[src/rtl/sar_pkg.sv]
// Shared types and constants for the SAR ADC controller.
package sar_pkg;

    typedef enum logic [1:0] {
        IDLE,
        SETTLE,
        DECIDE,
        DONE
    } sar_state_e;

    localparam int unsigned SAR_MIN_SETTLE     = 2;
    localparam int unsigned SAR_SETTLE_DEFAULT = 4;

    function automatic int unsigned sar_cnt_width(input int unsigned settle);
        return (settle > 2) ? $clog2(settle) : 1;
    endfunction

    typedef logic [$clog2(SAR_SETTLE_DEFAULT)-1:0] sar_settle_cnt_t;

endpackage

[src/rtl/sync_2ff.sv]
// Two-flop synchronizer for a single asynchronous level input.
module sync_2ff (
    input  logic clk,
    input  logic rst_n,
    input  logic d,
    output logic q
);

    logic meta_q;
    logic sync_q;

    always_ff @(posedge clk or negedge rst_n) begin
        if (!rst_n) begin
            meta_q <= 1'b0;
            sync_q <= 1'b0;
        end else begin
            meta_q <= d;
            sync_q <= meta_q;
        end
    end

    assign q = sync_q;

endmodule

[src/rtl/sar_adc_ctrl.sv]
// Successive-approximation controller driving the EPOT DAC tile and sampling
// its comparator; results leave over a valid/ready handshake.
module sar_adc_ctrl
    import sar_pkg::*;
#(
    parameter int unsigned WIDTH         = 8,
    parameter int unsigned SETTLE_CYCLES = 4
) (
    input  logic             clk,
    input  logic             rst_n,
    input  logic             start,
    input  logic             abort,
    output logic             ready,
    output logic [WIDTH-1:0] dac_code,
    output logic             dac_en,
    input  logic             cmp_in,
    output logic             out_valid,
    input  logic             out_ready,
    output logic [WIDTH-1:0] result
);

    localparam int unsigned IDX_W = (WIDTH > 1) ? $clog2(WIDTH) : 1;
    localparam int unsigned CNT_W = sar_cnt_width(SETTLE_CYCLES);

    typedef logic [CNT_W-1:0] cnt_t;

    if (SETTLE_CYCLES < SAR_MIN_SETTLE) begin : g_bad_settle
        $error("sar_adc_ctrl: SETTLE_CYCLES must be at least SAR_MIN_SETTLE");
    end

    sar_state_e       state_q, state_d;
    logic [WIDTH-1:0] code_q, code_d;
    logic [WIDTH-1:0] result_q, result_d;
    logic [IDX_W-1:0] idx_q, idx_d;
    logic [IDX_W-1:0] idx_dec;
    cnt_t             cnt_q, cnt_d;
    logic             cmp_sync;

    sync_2ff u_cmp_sync (
        .clk   (clk),
        .rst_n (rst_n),
        .d     (cmp_in),
        .q     (cmp_sync)
    );

    always_ff @(posedge clk or negedge rst_n) begin
        if (!rst_n) begin
            state_q  <= IDLE;
            code_q   <= '0;
            result_q <= '0;
            idx_q    <= '0;
            cnt_q    <= '0;
        end else begin
            state_q  <= state_d;
            code_q   <= code_d;
            result_q <= result_d;
            idx_q    <= idx_d;
            cnt_q    <= cnt_d;
        end
    end

    always_comb begin
        state_d  = state_q;
        code_d   = code_q;
        result_d = result_q;
        idx_d    = idx_q;
        cnt_d    = cnt_q;
        idx_dec  = idx_q - 1'b1;
        case (state_q)
            IDLE: begin
                if (start && !abort) begin
                    state_d            = SETTLE;
                    code_d             = '0;
                    code_d[WIDTH-1]    = 1'b1;
                    idx_d              = IDX_W'(WIDTH - 1);
                    cnt_d              = CNT_W'(SETTLE_CYCLES - 1);
                end
            end
            SETTLE: begin
                if (abort) begin
                    state_d = IDLE;
                    code_d  = '0;
                end else if (cnt_q == '0) begin
                    state_d = DECIDE;
                end else begin
                    cnt_d = cnt_q - 1'b1;
                end
            end
            DECIDE: begin
                if (abort) begin
                    state_d = IDLE;
                    code_d  = '0;
                end else begin
                    // Resolve the current trial bit, then either arm the next one or finish.
                    if (!cmp_sync) begin
                        code_d[idx_q] = 1'b0;
                    end
                    if (idx_q != '0) begin
                        code_d[idx_dec] = 1'b1;
                        idx_d           = idx_dec;
                        cnt_d           = CNT_W'(SETTLE_CYCLES - 1);
                        state_d         = SETTLE;
                    end else begin
                        result_d = code_d;
                        state_d  = DONE;
                    end
                end
            end
            DONE: begin
                if (out_ready) begin
                    state_d = IDLE;
                end
            end
            default: state_d = IDLE;
        endcase
    end

    always_comb begin
        ready     = (state_q == IDLE);
        dac_en    = (state_q == SETTLE) || (state_q == DECIDE);
        out_valid = (state_q == DONE);
        dac_code  = code_q;
        result    = result_q;
    end

endmodule

[config.mk]
export PLATFORM = ihp-sg13g2
export DESIGN_NAME = sar_adc_ctrl
export DESIGN_NICKNAME = d
export VERILOG_FILES = /design/src/rtl/sar_pkg.sv /design/src/rtl/sync_2ff.sv /design/src/rtl/sar_adc_ctrl.sv
export SDC_FILE = /design/constraint.sdc
export NUM_CORES = 1
export LEC_CHECK = 0
export BUFFER_PORTS_ARGS = -buffer_cell sg13g2_buf_2
export CORE_AREA = 20 20 91 94
export DETAILED_ROUTE_END_ITERATION = 7
export DIE_AREA = 0 0 111 114
export PLACE_DENSITY = 0.81
export SYNTH_ARGS = -nofsm -noshare
export SYNTH_HDL_FRONTEND = slang
export SYNTH_SLANG_ARGS = --single-unit
export TNS_END_PERCENT = 100
[constraint.sdc]
create_clock -name clk -period 1.31 [get_ports clk]
set_clock_uncertainty 0.2 [all_clocks]
set_input_delay 0.131 -clock clk [delete_from_list [all_inputs] [get_ports clk]]
set_output_delay 0.131 -clock clk [all_outputs]
set_load 0.02 [all_outputs]
Yosys cells after proc, flatten, opt, wreduce, memory -nomap -nowiden:

Cells that the tools add are included.

* $add $sub $neg: 2
* $mul: 0
* div/mod/pow operators: 0
* magnitude comparators: 4
* eq/ne operators: 11
* shifts and indexed selects: 0
* muxes and demuxes: 29
* bitwise gates (word level): 5
* reduce and logical (&&, ||, !) cells: 15

Operators by type and width (count)
* $mux W8: 7
* $pmux W8 S3: 1
* $mux W2: 11
* $ne A2 B2 Y1 const B: 5
* $mux W3: 3
* $reduce_and A3 Y1: 3
* $and A8 B8 Y8: 1
* $lt A3 B4 Y1 const B: 2
* $not A8 Y8: 1
* $or A8 B8 Y8: 1
* $pmux W2 S4: 1
* $demux W1 S3: 2
* $ge A3 B1 Y1 const B: 2
* $pmux W2 S3: 1
* $pmux W3 S2: 1
* $reduce_and A6 Y1: 1
* $reduce_bool A3 Y1: 2
* $eq A2 B2 Y1 const B: 2
* $logic_not A2 Y1: 2
* $ne A2 B1 Y1 const B: 2
* $reduce_and A4 Y1: 1
* $logic_and A1 B1 Y1: 3
* $ne A3 B3 Y1 const B: 1
* $sub A3 B1 Y3 const B: 1
* other kinds (7): 9

* register bits after elaboration: 25
* latch bits: 0
* memory bits (writable): 0
* memory bits (read-only): 0
* input bits: 6
* output and inout bits: 19
* word-level logic and storage cells: 73
* memories: 0

Depth between registers and ports, before layout:

Gate-level depths: netlist (run 1).

* word-level depth: 13
* depth in mapped cells: 7
* gate-level depth less buffers: 4

Modules after synthesis:

Synthesis (run 1) repeated with hierarchy kept, for this count alone.

* cells, all modules: 145
* area total of the unflattened synthesis: 2414.7 sq um

By module, submodules not included
* sar_adc_ctrl: instances 1, cells each 143, area each 2316.8 sq um, sequential area each 1126.7 sq um
* sync_2ff: instances 1, cells each 2, area each 98.0 sq um, sequential area each 98.0 sq um

Least setup slack after synthesis (run 1):

OpenSTA, ideal clock, no wires.

* kind: reg-to-reg
* start: register state_q[1]
* end: register code_q[6], in the netlist dac_code[6]
* library setup time: 0.129 ns
* arrival: 0.778 ns
* data required time: 0.981 ns
* setup slack: 0.203 ns
* stages on the path, launching flop included: 7
* buffers on the path: 2
* period minus slack after synthesis: 1.107 ns
* path through: dfrbpq_1 > buf_16 > nor2b_2 > and2_1 > buf_8 > nand4_1 > o21ai_1

* word-level cells in the longest chain between the ends: 3
* elaborated cells between the ends (all ways): 8
* those cells by class: eq/ne: 4; mux: 1; reduce/logical: 3

RTL lines
* from (decl): RTL line sar_adc_ctrl.sv:31 `sar_state_e state_q, state_d;`
* from (signal assigned): RTL line sar_adc_ctrl.sv:54 `state_q <= state_d;`
* $eq A2 B1 Y1 (tied with other cells): RTL line sar_adc_ctrl.sv:69 `case (state_q)`
* $ne A2 B2 Y1 (no line) (tied with other cells)
* $reduce_and A3 Y1 (no line)
* to (signal assigned): RTL line sar_adc_ctrl.sv:55 `code_q <= code_d;`
* to (decl): RTL line sar_adc_ctrl.sv:32 `logic [WIDTH-1:0] code_q, code_d;`

Parallel ways exist; a longest one is shown, timed or not.
A chain may end at the register's enable or synchronous reset.

Worst setup path in the final report (run 1):

* start: input start
* end: register cnt_q[0]

* word-level cells in the longest chain between the ends: 3

RTL lines
* from (decl): RTL line sar_adc_ctrl.sv:11 `input logic start,`
* $logic_and A1 B1 Y1: RTL line sar_adc_ctrl.sv:71 `if (start && !abort) begin`
* $ne A2 B1 Y1 (no line)
* $reduce_and A6 Y1 (no line)
* to (signal assigned): RTL line sar_adc_ctrl.sv:58 `cnt_q <= cnt_d;`
* to (decl): RTL line sar_adc_ctrl.sv:36 `cnt_t cnt_q, cnt_d;`

No other way between the ends.

==> metrics.cfg, run 1 <==
[cells_and_area]
fin_util_pct=57.7
final_area_um2=2770
final_cells=193
finalNetCount=198
area_delta_synth_final_pct=15.7
drive_gt1_share_pct=17.6
n_fill_cell=254
antennaDiodeCount=0

[routing]
avgRoutedWirePerCell_um=23.2
viasPerCell=6.04
drc=0
drtPass1Iterations=4
drt_iter0_markers=77
route.metal3.wl_um=1840
top_layer=Metal4
routed_wl_um=4470
wl_metal4_um=90
ant_nets=0
wl_metal2_um=2540
vias=1166

[floorplan]
nWellTaps=0
core.rowCount=18
start_util_pct=49.9
pin_count=25
die_height_um=114
dieArea_um2=12700
die_w_um=111
core_area_um2=4800

[clock_network]
ctsLongestPathBuffers=2
path_clk_slew_ps=50
cts_made_buffers=5
cts_tree=built
cts_max_level=2
clock_sinks=25
cts_root_buf=buf_4
clkLatencyLatePin_ps=200

[sta]
grt_setup_unrepaired=false
hold_viol=0
tightest_slew_ps=304
finalCritPeriodShare_pct=94.2
drv_fanout=0
slew_headroom_pct=87.9
tns_ps=0
slew_viol_final=0
setup_violations=0
worst_slack_ps=76.5
worst_hold_slack_ps=1.73
max_freq_ghz=0.811
finalCriticalPeriod_ps=1230

[critical_path]
cp-endpoint=cnt_q[0]
r2r-end=dac_code[0]
critical_path.startpoint=start
arrival_ps=1110
reg2reg_from=state_q[1]
cp_max_fo=4
r2r_slack_ps=90
ff2ff_path_depth=5
cp-start-kind=input pin
path_class=in2reg
worst_setup_path_end_kind=flop
crit_required_ps=1190

[synthesis]
synth_top_cell_by_area=dfrbpq_1
syn_inst=146
syn_area_um2=2400
ys_seq_area_share_pct=51.1
syn_nets=152
yosys.cell_types.count=27
ys_ff_latch=25
yosysTopAreaCellShare_pct=51.1
ys_warn_count=1
syn_avg_cell_area_um2=16.4
synth_area_leaders=dfrbpq_1 (51%), o21ai_1 (11%), nand2_1 (4.2%), a21oi_1 (3.0%), a22oi_1 (2.7%)

[flow_run]
max_cap_viol_count=0

[placed_design]
numPortBuffers=24
gp_congestion=0.480
dp_slack_ps=122
dp_cells=181
post_dp_cell_area_um2=2620
hpwl_um=3520

[pwr]
vdd_drop_max_mv=3.15
p_leak_nw=143
p_total_mw=1.74
p_per_area_nw_per_um2=629

[global_route]
antenna_found_initial=0
grtUsageTotal_pct=5.25
grt_first_pass_wirelength_um=7330
grt_pass1_vias=1205
grt_max_degree=9
grt_overflow_total=0

[min_path]
hp-start=u_cmp_sync.meta_q
hp-class=reg2reg

[status]
status=completed

==> layout make-up <==
type,count,area [um2],share of cell area (%)
Sequential cell,25,1220,44.2
Multi-Input combinational cell,102,976,35.2
Timing Repair Buffer,47,423,15.2
Clock buffer,5,72.6,2.62
Inverter,11,59.9,2.16
Clock inverter,3,16.3,0.589
==> worst min-delay path by stage <==
stage / end / slack, ps / depth (start not counted)
2_1_floorplan: u_cmp_sync.meta_q / -40 / 0
3_3_place_gp: u_cmp_sync.q / -10 / 0
3_5_place_dp: u_cmp_sync.q / -10 / 0
4_1_cts: idx_q[1] / 2 / 4
5_1_grt: u_cmp_sync.q / 7 / 0
6_report: u_cmp_sync.q / 2 / 0
==> cells in the final DEF (no fill, tap or decap), drive strengths merged <==
master	instances
buf	48
o21ai	30
dfrbpq	25
inv	14
nand2	14
a21oi	8
nor2	7
a22oi	6
nand3	6
nor2b	6
or2	5
a21o	5
dlygate4sd3	4
and2	3
nand2b	3
nand3b	2
a221oi	2
mux2	2
xor2	1
nor3	1
nand4	1
==> Yosys cell counts <==
cell type	instances
o21ai_1	30
dfrbpq_1	25
nand2_1	14
inv_1	11
a21oi_1	8
a22oi_1	6
nand3_1	6
nor2_1	6
a21o_1	5
nor2b_1	5
or2_1	5
and2_1	3
buf_4	3
nand2b_1	3
a221oi_1	2
buf_1	2
nand3b_1	2
buf_16	1
buf_2	1
buf_8	1
mux2_1	1
mux2_2	1
nand4_1	1
nor2_2	1
nor2b_2	1
nor3_2	1
xor2_1	1
==> timing repair <==
| item | 4_1_cts | 5_1_grt |
|---|---|---|
| setup endpoints to repair | 0 | 6 |
| resized for setup | 0 | 1 |
| setup buffers | 0 | 1 |
| endpoints found under the hold margin | 5 | 0 |
| hold buffers | 4 | 0 |
==> report_power, final <==
part           internal [mW]  switching, mW
Sequential              1.11         0.0412
Combinational          0.114          0.165
Clock                  0.148          0.166
==> cell families after synthesis <==
family | share of synthesized area (%)
buffers and inverters | 8.18
XOR/XNOR | 0.606
flip-flops | 51.1
multiplexers | 1.59
AO/OA/AOI/OAI | 21.0
AND/OR/NAND/NOR | 17.6
==> critical path, cell delays in order <==
cell	delay, ps
dlygate4sd3_1	380
nor2b_1	120
o21ai_1	100
buf_1	80
a221oi_1	180
a21o_1	110
==> metal layers <==
metal / vias to the layer above / track usage [%]
Metal5: - / 0
Metal4: 0 / 0
Metal3: 20 / 7.27
Metal2: 533 / 14.9
Metal1: 613 / -
==> sequential cells by signal (all words and copies together), names as in the netlist <==
signal and cells:
cnt_q 2, idx_q 3, result 8, dac_code 8
state_q 2, u_cmp_sync.q 1, u_cmp_sync.meta_q 1
No activity file was read; power rests on OpenSTA's default activity.
==> inputs of run 2 (changes only) <==
--- a/config.mk
+++ b/config.mk
@@ -5,12 +5,13 @@
 export SDC_FILE = /design/constraint.sdc
 export NUM_CORES = 1
 export LEC_CHECK = 0
-export BUFFER_PORTS_ARGS = -buffer_cell sg13g2_buf_2
 export CORE_AREA = 20 20 91 94
 export DETAILED_ROUTE_END_ITERATION = 7
 export DIE_AREA = 0 0 111 114
-export PLACE_DENSITY = 0.81
+export DONT_BUFFER_PORTS = 1
+export PLACE_DENSITY = 0.76
 export SYNTH_ARGS = -nofsm -noshare
 export SYNTH_HDL_FRONTEND = slang
+export SYNTH_HIERARCHICAL = 1
 export SYNTH_SLANG_ARGS = --single-unit
 export TNS_END_PERCENT = 100
==> run 2 against run 1 <==
Against the previous run:
- flip-flop and latch count unchanged
- synthesized cell count down 0.68%
- critical path depth unchanged
- sequential share of layout area up 2.8 points
- first-iteration DRC count up 27%
- the run now ends with negative hold slack unresolved
- synthesized area up 0.76%
- global-route usage about the same
- sequential power up 6%
- hold slack worse by 37 ps
- clock power about the same
- via count about the same
==> metrics.cfg, run 2 <==
[sta]
grt_setup_unrepaired=false  ; unchanged
tightest_slew_ps=225  ; was 304 ps
drv_fanout=0  ; unchanged
worst_hold_slack_ps=-35.5  ; was 1.73 ps
max_freq_ghz=0.784  ; was 0.811 GHz
slew_viol_final=0  ; unchanged
tns_ps=0  ; unchanged
finalCritPeriodShare_pct=97.4  ; was 94.2%
setup_violations=0  ; unchanged
slew_headroom_pct=91.0  ; was 87.9%
finalCriticalPeriod_ps=1280  ; was 1230 ps
hold_viol=1  ; was 0

[routing]
top_layer=Metal4  ; unchanged
drtPass1Iterations=4  ; unchanged
route.metal3.wl_um=1960  ; was 1840 um
routed_wl_um=4580  ; was 4470 um
drt_iter0_markers=98  ; was 77
avgRoutedWirePerCell_um=27.2  ; was 23.2 um
drc=0  ; unchanged
viasPerCell=6.95  ; was 6.04
wl_metal4_um=365  ; was 90 um
vias=1167  ; was 1,166
ant_nets=0  ; unchanged
wl_metal2_um=2250  ; was 2540 um

[synthesis]
yosys.cell_types.count=27  ; unchanged
synthSimpleGateAreaFrac_pct=19.6  ; was 17.6%
ys_top_cells_by_count=o21ai_1 (27), dfrbpq_1 (25), nand2_1 (16)  ; was o21ai_1 (30), dfrbpq_1 (25), nand2_1 (14)
yosysTopAreaCellShare_pct=50.7  ; was 51.1%
syn_inst=145  ; was 146
syn_avg_cell_area_um2=16.7  ; was 16.4 um2
synth_area_leaders=dfrbpq_1 (51%), o21ai_1 (10%), nand2_1 (4.8%), buf_16 (3.8%), mux2_1 (3.8%)  ; was dfrbpq_1 (51%), o21ai_1 (11%), nand2_1 (4.2%), a21oi_1 (3.0%), a22oi_1 (2.7%)
synth.most_common_cell=o21ai_1  ; unchanged
synth_comb_area_leader=simple AND/OR/NAND/NOR gates  ; was compound AO/OA/AOI/OAI gates
syn_nets=151  ; was 152
ys_seq_area_share_pct=50.7  ; was 51.1%
ys_warn_count=4  ; was 1
synthMuxAreaShare_pct=3.76  ; was 1.59%
synth_top_cell_by_area=dfrbpq_1  ; unchanged
synth-compound-area-share_pct=17.3  ; was 21.0%
syn_area_um2=2410  ; was 2400 um2
synth_xor_area_share_pct=0  ; was 0.606%
ys_ff_latch=25  ; unchanged
synthFlopType=dfrbpq_1  ; unchanged

[critical_path]
critPathMaxStageDelay_ps=420  ; was 380 ps
crit_required_ps=1170  ; was 1190 ps
cp_max_fo=8  ; was 4
worst_setup_path_end_kind=flop  ; unchanged
cp_slowest_cell=dlygate4sd3_1  ; unchanged
arrival_ps=1140  ; was 1110 ps
cp-start-kind=input pin  ; unchanged
path_class=in2reg  ; unchanged
crit_chain=dlygate4sd3_1, nor2b_1, o21ai_1, buf_2, a22oi_1, o21ai_1  ; was dlygate4sd3_1, nor2b_1, o21ai_1, buf_1, a221oi_1, a21o_1
cpMostUsedCell=o21ai_1

[pwr]
clockPowerShare_pct=16.8  ; was 18.0%
p_total_mw=1.86  ; was 1.74 mW
p_leak_nw=152  ; was 143 nW
pwr-share-comb_pct=17.7  ; was 16.0%
p_sw_uw=439  ; was 372 uW
p_per_area_nw_per_um2=711  ; was 629 nW/um2
vdd_drop_max_mv=5.01  ; was 3.15 mV
switching_share_pct=23.6  ; was 21.4%
seqPwrFrac_pct=65.5  ; was 66.0%
p_int_mw=1.42  ; was 1.37 mW

[placed_design]
post_dp_cell_area_um2=2350  ; was 2620 um2
hpwl_um=3120  ; was 3520 um
numPortBuffers=0  ; was 24
gp_congestion=0.489  ; was 0.480
dp_cells=148  ; was 181

[clock_network]
cts_made_buffers=5  ; unchanged
path_clk_slew_ps=50  ; about the same
ctsLongestPathBuffers=2  ; unchanged
clkLatencyLatePin_ps=200  ; about the same
cts_max_level=2  ; unchanged
cts_root_buf=buf_4  ; unchanged
clock_sinks=25  ; unchanged
cts_tree=built  ; unchanged

[global_route]
antenna_found_initial=0  ; unchanged
grt_max_degree=26  ; was 9
grt_pass1_vias=1179  ; was 1,205
grtUsageTotal_pct=5.30  ; was 5.25%
grt_overflow_total=0  ; unchanged
grt_first_pass_wirelength_um=7220  ; was 7330 um

[cells_and_area]
final_cells=168  ; was 193
final_cell_mix=o21ai_1 (27), dfrbpq_1 (24), nand2_1 (16)  ; was o21ai_1 (30), dfrbpq_1 (25), buf_2 (25)
final_area_um2=2610  ; was 2770 um2
fin_util_pct=54.4  ; was 57.7%
antennaDiodeCount=0  ; unchanged
finalNetCount=173  ; was 198
final_common_cell=o21ai_1  ; unchanged
drive_gt1_share_pct=8.33  ; was 17.6%
area_delta_synth_final_pct=8.11  ; was 15.7%

[status]
status=complete, but fails checks  ; was completed
failed_checks=negative hold slack

[floorplan]
pin_count=25  ; unchanged
nWellTaps=0  ; unchanged
start_util_pct=50.3  ; was 49.9%
die_height_um=114  ; unchanged
core_area_um2=4800  ; unchanged
core.rowCount=18  ; unchanged
dieArea_um2=12700  ; unchanged
die_w_um=111  ; unchanged

[flow_run]
max_cap_viol_count=0  ; unchanged

[min_path]
hp-class=in2reg  ; was reg2reg

-- run 2: cell types whose count changed after synthesis, moves of 3 or more --
cell,change
buf_1,+3
nor3_1,+4
mux2_1,+4
o21ai_1,-3
-- run 2: power by group through the flow --
| stage | registers [mW] | clock network (mW) | logic [mW] |
|---|---|---|---|
| finish | 1.22 | 0.312 | 0.330 |
| global route | 1.22 | 0.346 | 0.369 |
| CTS | 1.21 | 0.321 | 0.323 |
| detailed placement | 1.23 | 0 | 0.285 |
| global placement | 1.22 | 0 | 0.284 |
| floorplan | 1.20 | 0 | 0.276 |
-- run 2: cells by family (layout without fill, tap and decap cells) --
group / Yosys count / in the layout
AND/OR/NAND/NOR: 53 / 53
AO/OA/AOI/OAI: 43 / 43
multiplexers: 5 / 5
flip-flops: 25 / 25
buffers and inverters: 19 / 42
-- run 2: worst paths after layout --
kind / startpoint / end / slack (ps) / cells after the start
setup / recovery: start / dac_code[0] / 30 / 6
hold / removal: abort / state_q[0] / -40 / 3
setup reg to reg: state_q[0] / result[5] / 60 / 4
hold reg to reg: cnt_q[1] / cnt_q[1] / 140 / 1
max in group asynchronous: rst_n / dac_code[4] / 230 / 3
min in group asynchronous: rst_n / state_q[1] / 380 / 2
-- run 2: what timing repair did --
item / CTS / global route
setup buffers: 0 / 0
hold buffers: 10 / 0
resized for setup: 0 / 5
setup endpoints to repair: 0 / 9
hold endpoints to repair: 34 / 0
-- run 2: worst max-delay path, delay by kind of cell --
family | cells | cell delay [ps]
buffers and inverters | 2 | 580
AOI/OAI and AO/OA | 3 | 310
and+or+nand+nor | 1 | 130
-- run 2: final cells by class --
cell class | count | area, um2
Inverter | 9 | 49.0
Fill cell | 263 | 2190
Clock inverter | 3 | 16.3
Timing Repair Buffer | 25 | 261
Sequential cell | 25 | 1230
Clock buffer | 5 | 72.6
Multi-Input combinational cell | 101 | 985
-- run 2: layer usage --
| metal | vias up | global-route usage, % |
|---|---|---|
| Metal4 | 0 | 1.02 |
| Metal2 | 542 | 13.6 |
| Metal3 | 56 | 7.64 |
| Metal1 | 569 | - |
| Metal5 | - | 0 |
-- run 2: metrics by stage --
stage / hold slack, ps / setup WS (ps)
2_1_floorplan: -36.8 / 130
3_5_place_dp: -36.6 / 95.4
5_1_grt: 18.7 / 4.72
6_report: -35.5 / 33.7
3_3_place_gp: -36.6 / 155
4_1_cts: 49.5 / 16.8
==> inputs of run 3 (changes only) <==
--- a/config.mk
+++ b/config.mk
@@ -5,11 +5,14 @@
 export SDC_FILE = /design/constraint.sdc
 export NUM_CORES = 1
 export LEC_CHECK = 0
-export CORE_AREA = 20 20 91 94
+export CELL_PAD_IN_SITES_DETAIL_PLACEMENT = 1
+export CELL_PAD_IN_SITES_GLOBAL_PLACEMENT = 1
+export CORE_AREA = 20 20 92 95
+export CTS_CLUSTER_DIAMETER = 150
 export DETAILED_ROUTE_END_ITERATION = 7
-export DIE_AREA = 0 0 111 114
+export DIE_AREA = 0 0 112 115
 export DONT_BUFFER_PORTS = 1
-export PLACE_DENSITY = 0.76
+export PLACE_DENSITY = 0.88
 export SYNTH_ARGS = -nofsm -noshare
 export SYNTH_HDL_FRONTEND = slang
 export SYNTH_HIERARCHICAL = 1
==> run 3 against run 2 <==
Against the previous run:
- critical endpoint is now result[5]
- critical path depth is 2 lower
- largest cell class unchanged
- worst setup slack better by 26 ps
- final cell count is 0.60% higher
- global-route usage hardly changed
- the run still ends with negative hold slack unresolved
- non-clock buffer count is 1 higher
- final area is 0.35% lower
- combinational power hardly changed
- flip-flop and latch count stayed put
==> metrics.cfg, run 3 (synthesis results as in run 2) <==
[floorplan]
nWellTaps=0  ; unchanged
pin_count=25  ; unchanged
start_util_pct=47.0  ; was 50.3%
die_w_um=112  ; was 111 um
core.rowCount=19  ; was 18
core_area_um2=5140  ; was 4800 um2
die_height_um=115  ; was 114 um
dieArea_um2=12900  ; was 12,700 um2

[sta]
drv_fanout=0  ; unchanged
hold_viol=1  ; unchanged
setup_violations=0  ; unchanged
slew_viol_final=0  ; unchanged
finalCriticalPeriod_ps=1250  ; was 1280 ps
tns_ps=0  ; unchanged
finalCritPeriodShare_pct=95.5  ; was 97.4%
worst_slack_ps=59.4  ; was 33.7 ps
worst_hold_slack_ps=-1.06  ; was -35.5 ps
slew_headroom_pct=90.3  ; was 91.0%
max_freq_ghz=0.800  ; was 0.784 GHz
tightest_slew_ps=244  ; was 225 ps

[critical_path]
critPathBufInv=1  ; was 2
cp-start-kind=flop  ; was input pin
r2r-end=result[5]  ; unchanged
ff2ff_path_depth=4  ; unchanged
cp_slowest_cell=dfrbpq_1  ; was dlygate4sd3_1
r2r_slack_ps=60  ; about the same
cp_max_fo=8  ; unchanged
reg2reg_from=state_q[0]  ; unchanged
critPathMaxStageDelay_ps=230  ; was 420 ps
path_class=reg2reg  ; was in2reg
crit_required_ps=1180  ; was 1170 ps
critPathTopFamily=simple AND/OR/NAND/NOR gates  ; was buffers and inverters
worst_setup_path_end_kind=flop  ; unchanged
arrival_ps=1120  ; was 1140 ps
crit_chain=nand2b_2, or4_1, buf_1, mux2_1  ; was dlygate4sd3_1, nor2b_1, o21ai_1, buf_2, a22oi_1, o21ai_1

[clock_network]
cts_max_level=2  ; unchanged
cts_made_buffers=5  ; unchanged
clkLatencyLatePin_ps=200  ; about the same
clock_sinks=25  ; unchanged
path_clk_slew_ps=50  ; about the same
cts_tree=built  ; unchanged
cts_root_buf=buf_4  ; unchanged
ctsLongestPathBuffers=2  ; unchanged

[cells_and_area]
final_common_cell=o21ai_1  ; unchanged
finalNetCount=174  ; was 173
drive_gt1_share_pct=6.51  ; was 8.33%
area_delta_synth_final_pct=7.74  ; was 8.11%
antennaDiodeCount=0  ; unchanged
final_cell_mix=o21ai_1 (27), dfrbpq_1 (25), nand2_1 (16), buf_1 (16), inv_1 (12)  ; was o21ai_1 (27), dfrbpq_1 (24), nand2_1 (16)
n_fill_cell=352  ; was 263

[global_route]
grtUsageTotal_pct=5.33  ; was 5.30%
grt_pass1_vias=1120  ; was 1,179
grt_overflow_total=0  ; unchanged
grt_first_pass_wirelength_um=7470  ; was 7220 um
grt_max_degree=26  ; unchanged
antenna_found_initial=0  ; unchanged

[routing]
drt_iter0_markers=72  ; was 98
vias=1129  ; was 1,167
drtPass1Iterations=4  ; unchanged
viasPerCell=6.68  ; was 6.95
drc=0  ; unchanged
ant_nets=0  ; unchanged
avgRoutedWirePerCell_um=28.9  ; was 27.2 um
routed_wl_um=4890  ; was 4580 um

[placed_design]
dp_slack_ps=102  ; was 95.4 ps
hpwl_um=3350  ; was 3120 um
gp_congestion=0.479  ; was 0.489
numPortBuffers=0  ; unchanged

[min_path]
hold-path-endpoint=u_cmp_sync/q  ; was state_q[0]
min_path_cells=0  ; was 3
hp-start=u_cmp_sync/meta_q  ; was abort
hp-class=reg2reg  ; was in2reg

[pwr]
p_leak_nw=153  ; was 152 nW
vdd_drop_max_mv=5.79  ; was 5.01 mV
p_total_mw=1.87  ; was 1.86 mW
p_per_area_nw_per_um2=717  ; was 711 nW/um2

[flow_run]
max_cap_viol_count=0  ; unchanged

[status]
failed_checks=negative hold slack  ; unchanged
status=complete, but fails checks  ; unchanged

-- run 3: cell count changes in the layout (fill, tap and decap cells not counted) --
cell           previous run  this run
buf_1                    13        16
buf_2                     4         3
dfrbpq_1                 24        25
dfrbpq_2                  1         0
dlygate4sd3_1             8         7
nor2_1                    4         5
nor2_2                    2         1
-- run 3: through the flow --
stage                     hold slack [ps]  cell area [um2]  utilization, %  std cells
after floorplan                     -36.8             2410               -        145
after global placement              -36.6             2340            45.6        147
after detailed placement            -36.5             2340            45.6        147
after CTS                           0.687             2550            49.6        162
after global routing                 4.13             2600            50.7        169
final                               -1.06             2600            50.7        169
-- run 3: area by class of cell --
class | instances | area, um2 | area share, %
clock inverters | 3 | 16.3 | 0.628
multi-input cells | 101 | 982 | 37.7
flip-flops and latches | 25 | 1220 | 47.1
inverters | 9 | 49.0 | 1.88
repair buffers | 26 | 258 | 9.90
clock buffers | 5 | 72.6 | 2.79
-- run 3: metal layers --
layer	vias to the layer above	wire, um	track usage, %
Metal2	529	2750	15.8
Metal4	2	173	0
Metal1	567	-	-
Metal3	31	1950	6.88
Metal5	-	13	0
-- run 3: what timing repair did --
item                                    in CTS  in global routing
endpoints found under the setup margin       0                 11
setup buffers                                0                  3
hold endpoints to repair                    33                  0
gates resized for setup                      0                  3
hold buffers                                 7                  0
-- run 3: worst register-to-register path, delay by kind of cell (launching register included) --
family,cells,stage delay [ps]
simple gates,2,400
mux,1,160
flops,1,230
buf+inv,1,150
-- run 3: how the worst max path moves through the flow --
| stage | start | depth (start not counted) | to | slack (ps) |
|---|---|---|---|---|
| floorplan | state_q[0] | 6 | result[1] | 130 |
| finish | state_q[0] | 4 | result[5] | 60 |
| CTS | rst_n | 1 | idx_q[2] | 30 |
| global placement | state_q[0] | 4 | result[5] | 150 |
| global route | state_q[0] | 5 | cnt_q[0] | -3 |
| detailed placement | state_q[0] | 4 | result[5] | 100 |
-- run 3: where the power goes --
| group | switching [mW] | internal, mW |
|---|---|---|
| Combinational | 0.196 | 0.136 |
| Clock | 0.167 | 0.148 |
| Sequential | 0.0864 | 1.13 |
| Total | 0.449 | 1.42 |
